### src/rtl/sonuc_bcd_donusturucu.sv
// sonuc_bcd_donusturucu: iterative double-dabble converter from the 64-bit
// calculator result to packed BCD digits, with significant-digit count and overflow path.
`default_nettype none

module sonuc_bcd_donusturucu #(
  parameter int GENISLIK = 64,
  parameter int BASAMAK  = 20
) (
  input  logic                   clk,
  input  logic                   rst,
  input  logic                   gecerli_in,
  input  logic [GENISLIK-1:0]    sonuc_in,
  input  logic                   tasma_in,
  output logic                   hazir,
  output logic [4*BASAMAK-1:0]   bcd_out,
  output logic [4:0]             basamak_sayisi,
  output logic                   tasma_out,
  output logic                   gecerli_out
);

  localparam int             SW       = $clog2(GENISLIK + 1);
  localparam logic [SW-1:0]  SON_ADIM = SW'(GENISLIK - 1);

  typedef enum logic [1:0] {
    BOSTA  = 2'd0,
    KAYDIR = 2'd1,
    BITTI  = 2'd2
  } durum_t;

  durum_t               durum_q;
  logic [GENISLIK-1:0]  ikili_q;
  logic [4*BASAMAK-1:0] bcd_q;
  logic [SW-1:0]        sayac_q;
  logic                 tasma_q;

  logic [4*BASAMAK-1:0] duzelt_d;
  logic [4*BASAMAK-1:0] bcd_d;
  logic [GENISLIK-1:0]  ikili_d;
  logic [4:0]           sayi_d;

  // One double-dabble step: add-3 on digits >= 5, then shift {bcd, binary} left.
  always_comb begin
    duzelt_d = bcd_q;
    for (int i = 0; i < BASAMAK; i++) begin
      if (bcd_q[4*i +: 4] >= 4'd5) begin
        duzelt_d[4*i +: 4] = bcd_q[4*i +: 4] + 4'd3;
      end
    end
    bcd_d   = {duzelt_d[4*BASAMAK-2:0], ikili_q[GENISLIK-1]};
    ikili_d = {ikili_q[GENISLIK-2:0], 1'b0};
  end

  // Highest non-zero digit decides the count; an all-zero result still shows one digit.
  always_comb begin
    sayi_d = 5'd1;
    for (int i = 0; i < BASAMAK; i++) begin
      if (bcd_q[4*i +: 4] != 4'd0) begin
        sayi_d = 5'(i + 1);
      end
    end
  end

  always_ff @(posedge clk or posedge rst) begin
    if (rst) begin
      durum_q        <= BOSTA;
      hazir          <= 1'b1;
      ikili_q        <= '0;
      bcd_q          <= '0;
      sayac_q        <= '0;
      tasma_q        <= 1'b0;
      bcd_out        <= '0;
      basamak_sayisi <= 5'd0;
      tasma_out      <= 1'b0;
      gecerli_out    <= 1'b0;
    end else begin
      gecerli_out <= 1'b0;
      case (durum_q)
        BOSTA: begin
          if (gecerli_in) begin
            ikili_q <= sonuc_in;
            tasma_q <= tasma_in;
            bcd_q   <= '0;
            sayac_q <= '0;
            hazir   <= 1'b0;
            durum_q <= tasma_in ? BITTI : KAYDIR;
          end
        end
        KAYDIR: begin
          bcd_q   <= bcd_d;
          ikili_q <= ikili_d;
          sayac_q <= sayac_q + 1'b1;
          if (sayac_q == SON_ADIM) begin
            durum_q <= BITTI;
          end
        end
        BITTI: begin
          gecerli_out <= 1'b1;
          hazir       <= 1'b1;
          durum_q     <= BOSTA;
          if (tasma_q) begin
            bcd_out        <= {BASAMAK{4'hF}};
            basamak_sayisi <= 5'd0;
            tasma_out      <= 1'b1;
          end else begin
            bcd_out        <= bcd_q;
            basamak_sayisi <= sayi_d;
            tasma_out      <= 1'b0;
          end
        end
        default: begin
          durum_q <= BOSTA;
          hazir   <= 1'b1;
        end
      endcase
    end
  end

endmodule

`default_nettype wire

### config.mk
export PLATFORM = ihp-sg13g2
export DESIGN_NAME = sonuc_bcd_donusturucu
export DESIGN_NICKNAME = d
export VERILOG_FILES = /design/src/rtl/sonuc_bcd_donusturucu.sv
export SDC_FILE = /design/constraint.sdc
export NUM_CORES = 1
export LEC_CHECK = 0
export ABC_AREA = 1
export ABC_CLOCK_PERIOD_IN_PS = 7950
export BUFFER_PORTS_ARGS = -buffer_cell sg13g2_buf_2
export CAP_MARGIN = 20
export CORE_ASPECT_RATIO = 0.6
export CORE_MARGIN = 20
export CORE_UTILIZATION = 56
export DETAILED_ROUTE_END_ITERATION = 10
export PLACE_DENSITY_LB_ADDON = 0.15
export SETUP_SLACK_MARGIN = 0.02
export SLEW_MARGIN = 20
export SYNTH_ARGS = -nofsm -noshare
export SYNTH_HDL_FRONTEND = slang
export SYNTH_SLANG_ARGS = --single-unit
export TNS_END_PERCENT = 50
### constraint.sdc
create_clock -name clk -period 7.95 [get_ports clk]
set_input_delay 0 -clock clk [delete_from_list [all_inputs] [get_ports clk]]
set_output_delay 0 -clock clk [all_outputs]
set_load 0.01 [all_outputs]
==> impl_metrics.toml, run 1 <==
[timing]
fin_crit_sh_pct = 26.08
fin_skew_ns = 0.008434
setup_tns_ns = 0
fin_crit_ns = 2.073
fmax_mhz = 482.3
drv_fanout = 0
max_slew_margin_pct = 83.90
hold_viol_final = 0
whs_ns = 0.1712
drv_slew = 0
finalSetupViolCount = 0
worst_pin_slew_ns = 0.4037
rsz0062_at_grt = "no"

[clocking]
clk_latency_ns = 0.29
cts_sinks = 242
cts_tree = "built"
cts_buffers = 40
cts_buffer_depth = 3
htree_levels = 3
cts_root_buffer = "buf_8"
clk_pin_slew_worst_paths_ns = 0.02

[setup_path]
cp_num_buf_inv = 7
crit_path_end_kind = "flip-flop"
r2r_start = "durum_q[0]"
crit_arrival_ns = 2.21
reg2reg_slack_ns = 5.88
slowest_stage = "nor2_1"
crit_top_cell = "buf_1"
crit_path_cell_trace = "inv_1 -> nor2_1 -> buf_1 -> buf_1 -> buf_1 -> buf_1 -> buf_1 -> buf_1 -> nand2_1 -> a22oi_1"
slowest_delay_ns = 0.32
cp_top_family = "buffers and inverters"
cp.required_ns = 8.09
critPathKind = "flip-flop to flip-flop"
critPathMaxFanout = 8
rr_endpoint = "ikili_q[43]"
reg2reg_depth = 10
startpoint_type = "flip-flop"

[detailed_routing]
drtAntennaViolNets = 0
dr_wl_metal4_mm = 1.256
wirelength_mm = 40.06
firstDrtPassIters = 4
viasPerCell = 5.994
wire_per_inst_um = 24.79
drc_errors = 0
num_vias = 9687
wl_metal3_mm = 18.46
wirelength_metal2_mm = 20.35
drt_iter0_markers = 514

[global_route]
grt-ovfl-total = 0
grt_pass1_vias = 10060
grt_max_degree = 9
grtUsageTotal_pct = 9.599
grt_pass1_wl_mm = 63.66
grt_antenna_before_repair = 0

[floorplan]
row_count = 38
core_um2 = 35440
die_w_um = 287.2
top_level_ports = 156
dieHeight_um = 188.3
start_util_pct = 57.93
tapCellCount = 0
die_area_um2 = 54080

[place]
portBuffers = 155
gp_congestion = 0.5115
placed_area_um2 = 22260
place_hpwl_mm = 29.68

[power]
ir_drop_v = 0.001773
p_leak_uw = 0.8369
power_density_nw_per_um2 = 108.3

[yosys]
synth_comb_area_leader = "compound AO/OA/AOI/OAI gates"
yosysSeqAreaShare_pct = 57.76
synth_area_leader_cell = "dfrbpq_1"
synthMostInstantiatedCell = "inv_1"
yosysWarnings = 1
synth_top_area_share_pct = 57.76
synth_top_flop_cell = "dfrbpq_1"
syn_area_um2 = 20530
synth_xor_xnor_area_share_pct = 0
yosysUniqueCellTypes = 25
syn_nets = 1357
synth.area.top_cells = "dfrbpq_1 58%, a22oi_1 8.7%, inv_1 6.8%, nand2_1 6.5%, o21ai_1 5.3%"
netlist_top_cells_count = "258 x inv_1, 242 x dfrbpq_1, 185 x nand2_1"
syn_avg_cell_area_um2 = 15.93
synthSimpleGateAreaFrac_pct = 13.14
synth_seq_cells = 242
synthCells = 1289
synth_compound_area_share_pct = 18.59
synth_mux_area_share_pct = 0

[run]
maxCapViolCount = 0

[cells_and_area]
fin_nets = 1684
syn_to_final_growth_pct = 22.02
drive_above_1_share_pct = 16.71
fin_area_um2 = 25050
antenna_cells = 0

[min_path]
whs_path_depth = 4
min_path_type = "primary input to flip-flop"
min_to = "ikili_q[29]"
min-delay-start = "gecerli_in"

[status]
outcome = "complete, no violations"
==> sequential cells by signal, indices dropped and copies added, names as in the netlist <==
name,count
sayac_q,7
durum_q,2
bcd_out,80
basamak_sayisi,5
ikili_q,64
tasma_q,1
tasma_out,1
gecerli_out,1
hazir,1
bcd_q,80
==> worst register-to-register path, stage by stage, from the launching register on <==
cell,delay [ns]
dfrbpq_1,0.24
inv_1,0.06
nor2_1,0.32
buf_1,0.24
buf_1,0.17
buf_1,0.17
buf_1,0.18
buf_1,0.18
buf_1,0.18
nand2_1,0.07
a22oi_1,0.11
==> layout by cell type, fill, tap and decap left out, types with 9 or more instances in the layout <==
master / Yosys / layout
buf_8: 0 / 9
a22oi_1: 164 / 164
dlygate4sd3_1: 0 / 66
a21oi_1: 89 / 89
nand2_2: 26 / 26
inv_1: 258 / 258
o21ai_1: 120 / 120
buf_16: 1 / 33
nand2_1: 185 / 185
dfrbpq_1: 242 / 242
buf_2: 22 / 155
a21o_1: 11 / 11
nand3_1: 19 / 19
nor2_2: 25 / 25
buf_1: 35 / 130
nor2_1: 44 / 44
==> stage by stage <==
stage	total power, uW	instances	setup WS [ns]	util, %
final	2712	1616	5.877	70.69
after CTS	2719	1616	5.918	70.69
after floorplan	1665	1289	3.651	-
after global placement	1665	1508	6.089	62.83
after detailed placement	1665	1508	5.924	62.83
after global routing	2764	1616	5.725	70.69
==> logic make-up after synthesis <==
group | after synthesis
AND/OR/NAND/NOR | 328
buffers and inverters | 335
flip-flops | 242
AO/OA/AOI/OAI | 384
==> power by group <==
| part | internal [uW] | switching [uW] |
|---|---|---|
| clock | 685 | 354 |
| sequential | 1620 | 0 |
| combinational | 28.3 | 23.0 |
| total | 2330 | 377 |
==> worst max path at each step <==
stage / from / to / slack (ns) / cells past startpoint
2_1_floorplan: rst / basamak_sayisi[0] / 3.65 / 1
4_1_cts: durum_q[0] / ikili_q[43] / 5.92 / 10
6_report: durum_q[0] / ikili_q[43] / 5.88 / 10
3_5_place_dp: durum_q[0] / ikili_q[43] / 5.92 / 10
5_1_grt: durum_q[0] / ikili_q[43] / 5.73 / 10
3_3_place_gp: durum_q[0] / ikili_q[44] / 6.09 / 10
==> area by class of cell <==
type | instances | area (um2)
Sequential cell | 242 | 11860
Fill cell | 1606 | 10390
Multi-Input combinational cell | 712 | 6517
Timing Repair Buffer | 351 | 3427
Clock buffer | 42 | 1709
Inverter | 269 | 1542
==> layer usage <==
layer / vias to the layer above / part of all wire [%] / global-route usage [%]
Metal5: - / 0 / 0
Metal4: 0 / 3.1 / 0.2051
Metal3: 221 / 46 / 16.10
Metal2: 4411 / 51 / 22.72
Metal1: 5055 / - / -
==> what timing repair did <==
item                                   4_1_cts  5_1_grt
hold buffers                                66        0
setup buffers                                0        0
resized for setup                            0        0
endpoints found under the hold margin       70        0
Note: power is estimated with default switching activity, not from simulation.
==> inputs of run 2 (changes only) <==
Settings changed: ABC_AREA 1 to 0, ABC_CLOCK_PERIOD_IN_PS 7950 to 1750, CORE_UTILIZATION 56 to 53.
Clock period 7.95 ns to 1.75 ns, I/O delays scaled along.
==> run 2 against run 1 <==
Sequential share of layout area down 2.6 points. Wire length up 9.4%. Hold slack better by 0.093 ns. Critical path type unchanged. Clock-buffer cell count unchanged. Clock power rose to 4.5 times the previous value.
==> impl_metrics.toml, run 2 <==
[power]
ir_drop_v = 0.007047
power_density_nw_per_um2 = 466.0
p_leak_uw = 1.088

[yosys]
yosysWarnings = 1
netlist_top_cells_count = "242 x dfrbpq_1, 182 x a21oi_1, 166 x o21ai_1"
yosysUniqueCellTypes = 32
synth_seq_cells = 242
synth.area.top_cells = "dfrbpq_1 53%, a21oi_1 7.4%, o21ai_1 6.7%, nor3_1 4.1%, nand2_1 4.1%"
synthCells = 1404
syn_area_um2 = 22370
syn_nets = 1472
synthMostInstantiatedCell = "dfrbpq_1"
yosysSeqAreaShare_pct = 52.99
synth_area_leader_cell = "dfrbpq_1"
syn_avg_cell_area_um2 = 15.94
synth_top_area_share_pct = 52.99
synth_top_flop_cell = "dfrbpq_1"

[clocking]
cts_sinks = 242
cts_root_buffer = "buf_8"
clk_latency_ns = 0.29
clk_pin_slew_worst_paths_ns = 0.02
cts_tree = "built"
cts_buffers = 40
htree_levels = 3
cts_buffer_depth = 3

[timing]
fin_crit_ns = 1.414
fin_crit_sh_pct = 80.82
setup_tns_ns = 0
drv_fanout = 0
finalSetupViolCount = 0
drv_slew = 0
max_slew_margin_pct = 86.47
rsz0062_at_grt = "no"
whs_ns = 0.2644
fin_skew_ns = 0.008998
worst_pin_slew_ns = 0.3392
fmax_mhz = 707.0
hold_viol_final = 0

[cells_and_area]
instances_no_fill = 1707
fin_nets = 1775
layout_common_cells = "242 x dfrbpq_1, 182 x a21oi_1, 171 x buf_2"
drive_above_1_share_pct = 14.47
fillCellCount = 2066
antenna_cells = 0
syn_to_final_growth_pct = 18.47
layout_commonest_cell = "dfrbpq_1"
top_regs = "bcd_out (80), bcd_q (80), ikili_q (64)"

[detailed_routing]
wire_per_inst_um = 25.67
drt_iter0_markers = 443
viasPerCell = 6.035
firstDrtPassIters = 4
num_vias = 10300
drtAntennaViolNets = 0
drc_errors = 0
wirelength_mm = 43.83

[setup_path]
cp-startpoint = "durum_q[1]"
crit_arrival_ns = 1.58
slowest_delay_ns = 0.29
r2r_start = "durum_q[1]"
slowest_stage = "nand2_1"
crit_path_end_kind = "flip-flop"
critPathMaxFanout = 8
crit_path_cell_trace = "inv_1 -> nand2_1 -> buf_2 -> buf_2 -> buf_1 -> a21oi_1 -> o21ai_1"
crit_top_cell = "buf_2"
startpoint_type = "flip-flop"
cp.required_ns = 1.91
critPathKind = "flip-flop to flip-flop"

[global_route]
grt_antenna_before_repair = 0
grt_pass1_wl_mm = 68.80
grt_max_degree = 9
grtUsageTotal_pct = 9.365
grt_pass1_vias = 10680
grt-ovfl-total = 0

[floorplan]
row_count = 41
die_area_um2 = 60790
start_util_pct = 54.48
core_um2 = 41060
dieHeight_um = 199.2
tapCellCount = 0
die_w_um = 305.2
top_level_ports = 156

[min_path]
min_path_type = "primary input to flip-flop"
min-delay-start = "sonuc_in[0]"

[place]
dpl.cell_count = 1597
gp_congestion = 0.5140
place_hpwl_mm = 32.82
portBuffers = 155

[run]
maxCapViolCount = 0

[status]
outcome = "complete, no violations"
-- run 2: worst max-delay path: cells and delay by family (launching register included) --
kind | cells | cell delay, ns
flip-flops | 1 | 0.23
buffers and inverters | 4 | 0.58
AND/OR/NAND/NOR | 1 | 0.29
AO/OA/AOI/OAI | 2 | 0.20
-- run 2: final timing paths --
path | end | slack, ns | cells past startpoint
max in group asynchronous | bcd_out[9] | 0.76 | 6
hold / removal | ikili_q[0] | 0.26 | 4
setup / recovery | ikili_q[26] | 0.34 | 7
hold reg to reg | ikili_q[10] | 0.28 | 2
setup reg to reg | ikili_q[26] | 0.34 | 7
min in group asynchronous | sayac_q[2] | 0.35 | 3
-- run 2: cells by family after synthesis --
kind of cell / after synthesis / synth area share, %
muxes: 5 / 0.4055
buffers and inverters: 288 / 10.67
DFF: 242 / 52.99
xor gates and xnor gates: 23 / 1.492
and+or+nand+nor: 434 / 17.08
AOI/OAI and AO/OA: 412 / 17.36
-- run 2: timing repair --
item / 4_1_cts / 5_1_grt
hold buffers: 68 / 0
hold endpoints to repair: 70 / 0
setup buffers: 0 / 0
resized for setup: 0 / 0
-- run 2: through the flow --
stage	total power (uW)	worst slack [ns]	instance area [um2]	util (%)
after CTS	12390	0.3173	26500	64.55
after floorplan	7491	0.4770	22380	-
after detailed placement	7585	0.3195	23690	57.68
after global routing	12600	0.1781	26500	64.55
after global placement	7585	0.3682	23690	57.68
final	12350	0.3356	26500	64.55
-- run 2: layout make-up --
| class | count | area, um2 | share of cell area, % |
|---|---|---|---|
| inverters | 129 | 707.6 | 2.670 |
| repair buffers | 420 | 4101 | 15.47 |
| flip-flops and latches | 242 | 11860 | 44.73 |
| multi-input cells | 874 | 8132 | 30.68 |
| clock buffers | 42 | 1709 | 6.448 |
-- run 2: power breakdown --
group	total [uW]	switching, uW	internal [uW]
sequential	7370	0	7370
clock	4730	1620	3110
combinational	248	111	136
-- run 2: per-layer routing --
metal   part of all wire [%]  up-vias  GRT usage (%)  wire length (um)
Metal5                 0.037        -              0                16
Metal3                    48      139          16.66             21190
Metal2                    50     4699          21.27             21970
Metal1                     -     5462              -                 -
Metal4                   1.5        2              0               651
==> inputs of run 3 (changes only) <==
Settings changed: ABC_CLOCK_PERIOD_IN_PS 1750 to 1400, CORE_UTILIZATION 53 to 56.
Clock period 1.75 ns to 1.4 ns, I/O delays scaled along.
==> run 3 against run 2 <==
Clock-buffer cell count unchanged. Register-to-register slack lost 0.20 ns. Critical path depth fell by 2. Wire length is 3.0% higher. Sequential share of layout area is 0.073 points lower. Clock power increased by 25%. Largest cell class unchanged.
==> impl_metrics.toml, run 3 (synthesized netlist as in run 2, its figures left out) <==
[status]
outcome = "complete, no violations"

[setup_path]
slowest_delay_ns = 0.38
cp.required_ns = 1.57
rr_endpoint = "durum_q[0]"
crit_path_cell_trace = "and2_1 -> nand4_1 -> o21ai_1 -> o21ai_1 -> dlygate4sd3_1"
crit_arrival_ns = 1.43
critPathMaxFanout = 5
crit_top_cell = "o21ai_1"
reg2reg_depth = 5
worstSetupEndpoint = "durum_q[0]"
r2r_start = "sayac_q[0]"
crit_path_end_kind = "flip-flop"
slowest_stage = "dlygate4sd3_1"
cp-startpoint = "sayac_q[0]"
critPathKind = "flip-flop to flip-flop"
startpoint_type = "flip-flop"
reg2reg_slack_ns = 0.13

[cells_and_area]
utilization_pct = 68.12
fin_area_um2 = 26550
syn_to_final_growth_pct = 18.66
top_regs = "bcd_out (80), bcd_q (80), ikili_q (64)"
fin_nets = 1779
antenna_cells = 0
drive_above_1_share_pct = 14.49
seqCellArea_um2 = 11860
layout_common_cells = "242 x dfrbpq_1, 182 x a21oi_1, 174 x buf_1"
layout_commonest_cell = "dfrbpq_1"
multiInputGateArea_um2 = 8132
fillCellCount = 1820

[floorplan]
dieHeight_um = 194.8
die_area_um2 = 58070
core_um2 = 38970
tapCellCount = 0
row_count = 40
die_w_um = 298.0
start_util_pct = 57.41
top_level_ports = 156

[clocking]
clk_latency_ns = 0.29
cts_buffer_depth = 3
cts_resized = 0
postCtsSetupBuffers = 0
htree_levels = 3
cts_sinks = 242
clk_pin_slew_worst_paths_ns = 0.02
cts_root_buffer = "buf_8"
cts_tree = "built"
cts_buffers = 40

[timing]
fin_crit_ns = 1.265
max_slew_margin_pct = 89.39
drv_fanout = 0
hold_viol_final = 0
fin_crit_sh_pct = 90.39
fin_skew_ns = 0.006905
worst_pin_slew_ns = 0.2659
drv_slew = 0
fmax_mhz = 790.2
rsz0062_at_grt = "no"
setup_tns_ns = 0
finalSetupViolCount = 0

[place]
portBuffers = 155
placed_area_um2 = 23750
place_hpwl_mm = 33.40
gp_congestion = 0.4981

[global_route]
grt_antenna_before_repair = 0
grt_pass1_vias = 10860
grt-ovfl-total = 0
grtUsageTotal_pct = 9.983
grt_pass1_wl_mm = 70.53
grt_max_degree = 9

[power]
ir_drop_v = 0.009031
power_density_nw_per_um2 = 581.3
power.total_uw = 15430
p_leak_uw = 0.9713

[detailed_routing]
firstDrtPassIters = 5
wire_per_inst_um = 26.37
drtAntennaViolNets = 0
wirelength_mm = 45.12
viasPerCell = 6.092
drt_iter0_markers = 410
num_vias = 10420
drc_errors = 0

[min_path]
min_path_type = "primary input to asynchronous set/reset pin"

[run]
maxCapViolCount = 0
## run 3: cell types whose count changed in the layout (fill, tap and decap cells not counted)
cell	change
buf_4	-4
buf_1	+4
dlygate4sd3_1	-1
buf_8	+3
buf_2	+2
## run 3: timing repair
action | in CTS | in global routing
hold endpoints to repair | 68 | 0
hold buffers | 67 | 0
setup endpoints to repair | 0 | 0
## run 3: layout make-up
type | count | share of cell area, %
Clock buffer | 42 | 6.438
Timing Repair Buffer | 424 | 15.61
Sequential cell | 242 | 44.66
Multi-Input combinational cell | 874 | 30.63
Inverter | 129 | 2.665
## run 3: worst max-delay path: cells and delay by family, from the launching register on
family                 cells  cell delay, ns
AOI/OAI and AO/OA          2            0.20
buffers and inverters      1            0.38
DFF                        1            0.21
and+or+nand+nor            2            0.35
## run 3: power breakdown
group,switching [uW],internal (uW)
clock,2020,3890
combinational,142,168
sequential,0,9220
total,2160,13300
## run 3: worst min path at each step
stage,endpoint,slack (ns),cells after the start
after global placement,ikili_q[0],0.18,3
after global routing,ikili_q[38],0.14,3
after detailed placement,durum_q[0],0.18,2
after floorplan,durum_q[0],0.08,1
final,ikili_q[38],0.16,3
after CTS,ikili_q[38],0.15,3
## run 3: metrics by stage
step           worst slack (ns)  hold WS (ns)  std cells
6_report                 0.1346        0.1586       1711
5_1_grt                 0.05415        0.1447       1711
4_1_cts                  0.1665        0.1473       1711
3_5_place_dp             0.1900        0.1838       1602
3_3_place_gp             0.2143        0.1844       1602
2_1_floorplan            0.1270       0.08224       1404
## run 3: per-layer routing
layer / routed length, um / part of all wire (%) / global-route usage [%]
Metal2: 22790 / 50 / 23.08
Metal3: 21340 / 47 / 17.36
Metal4: 993 / 2.2 / 0.03673
Metal5: 0 / 0 / 0
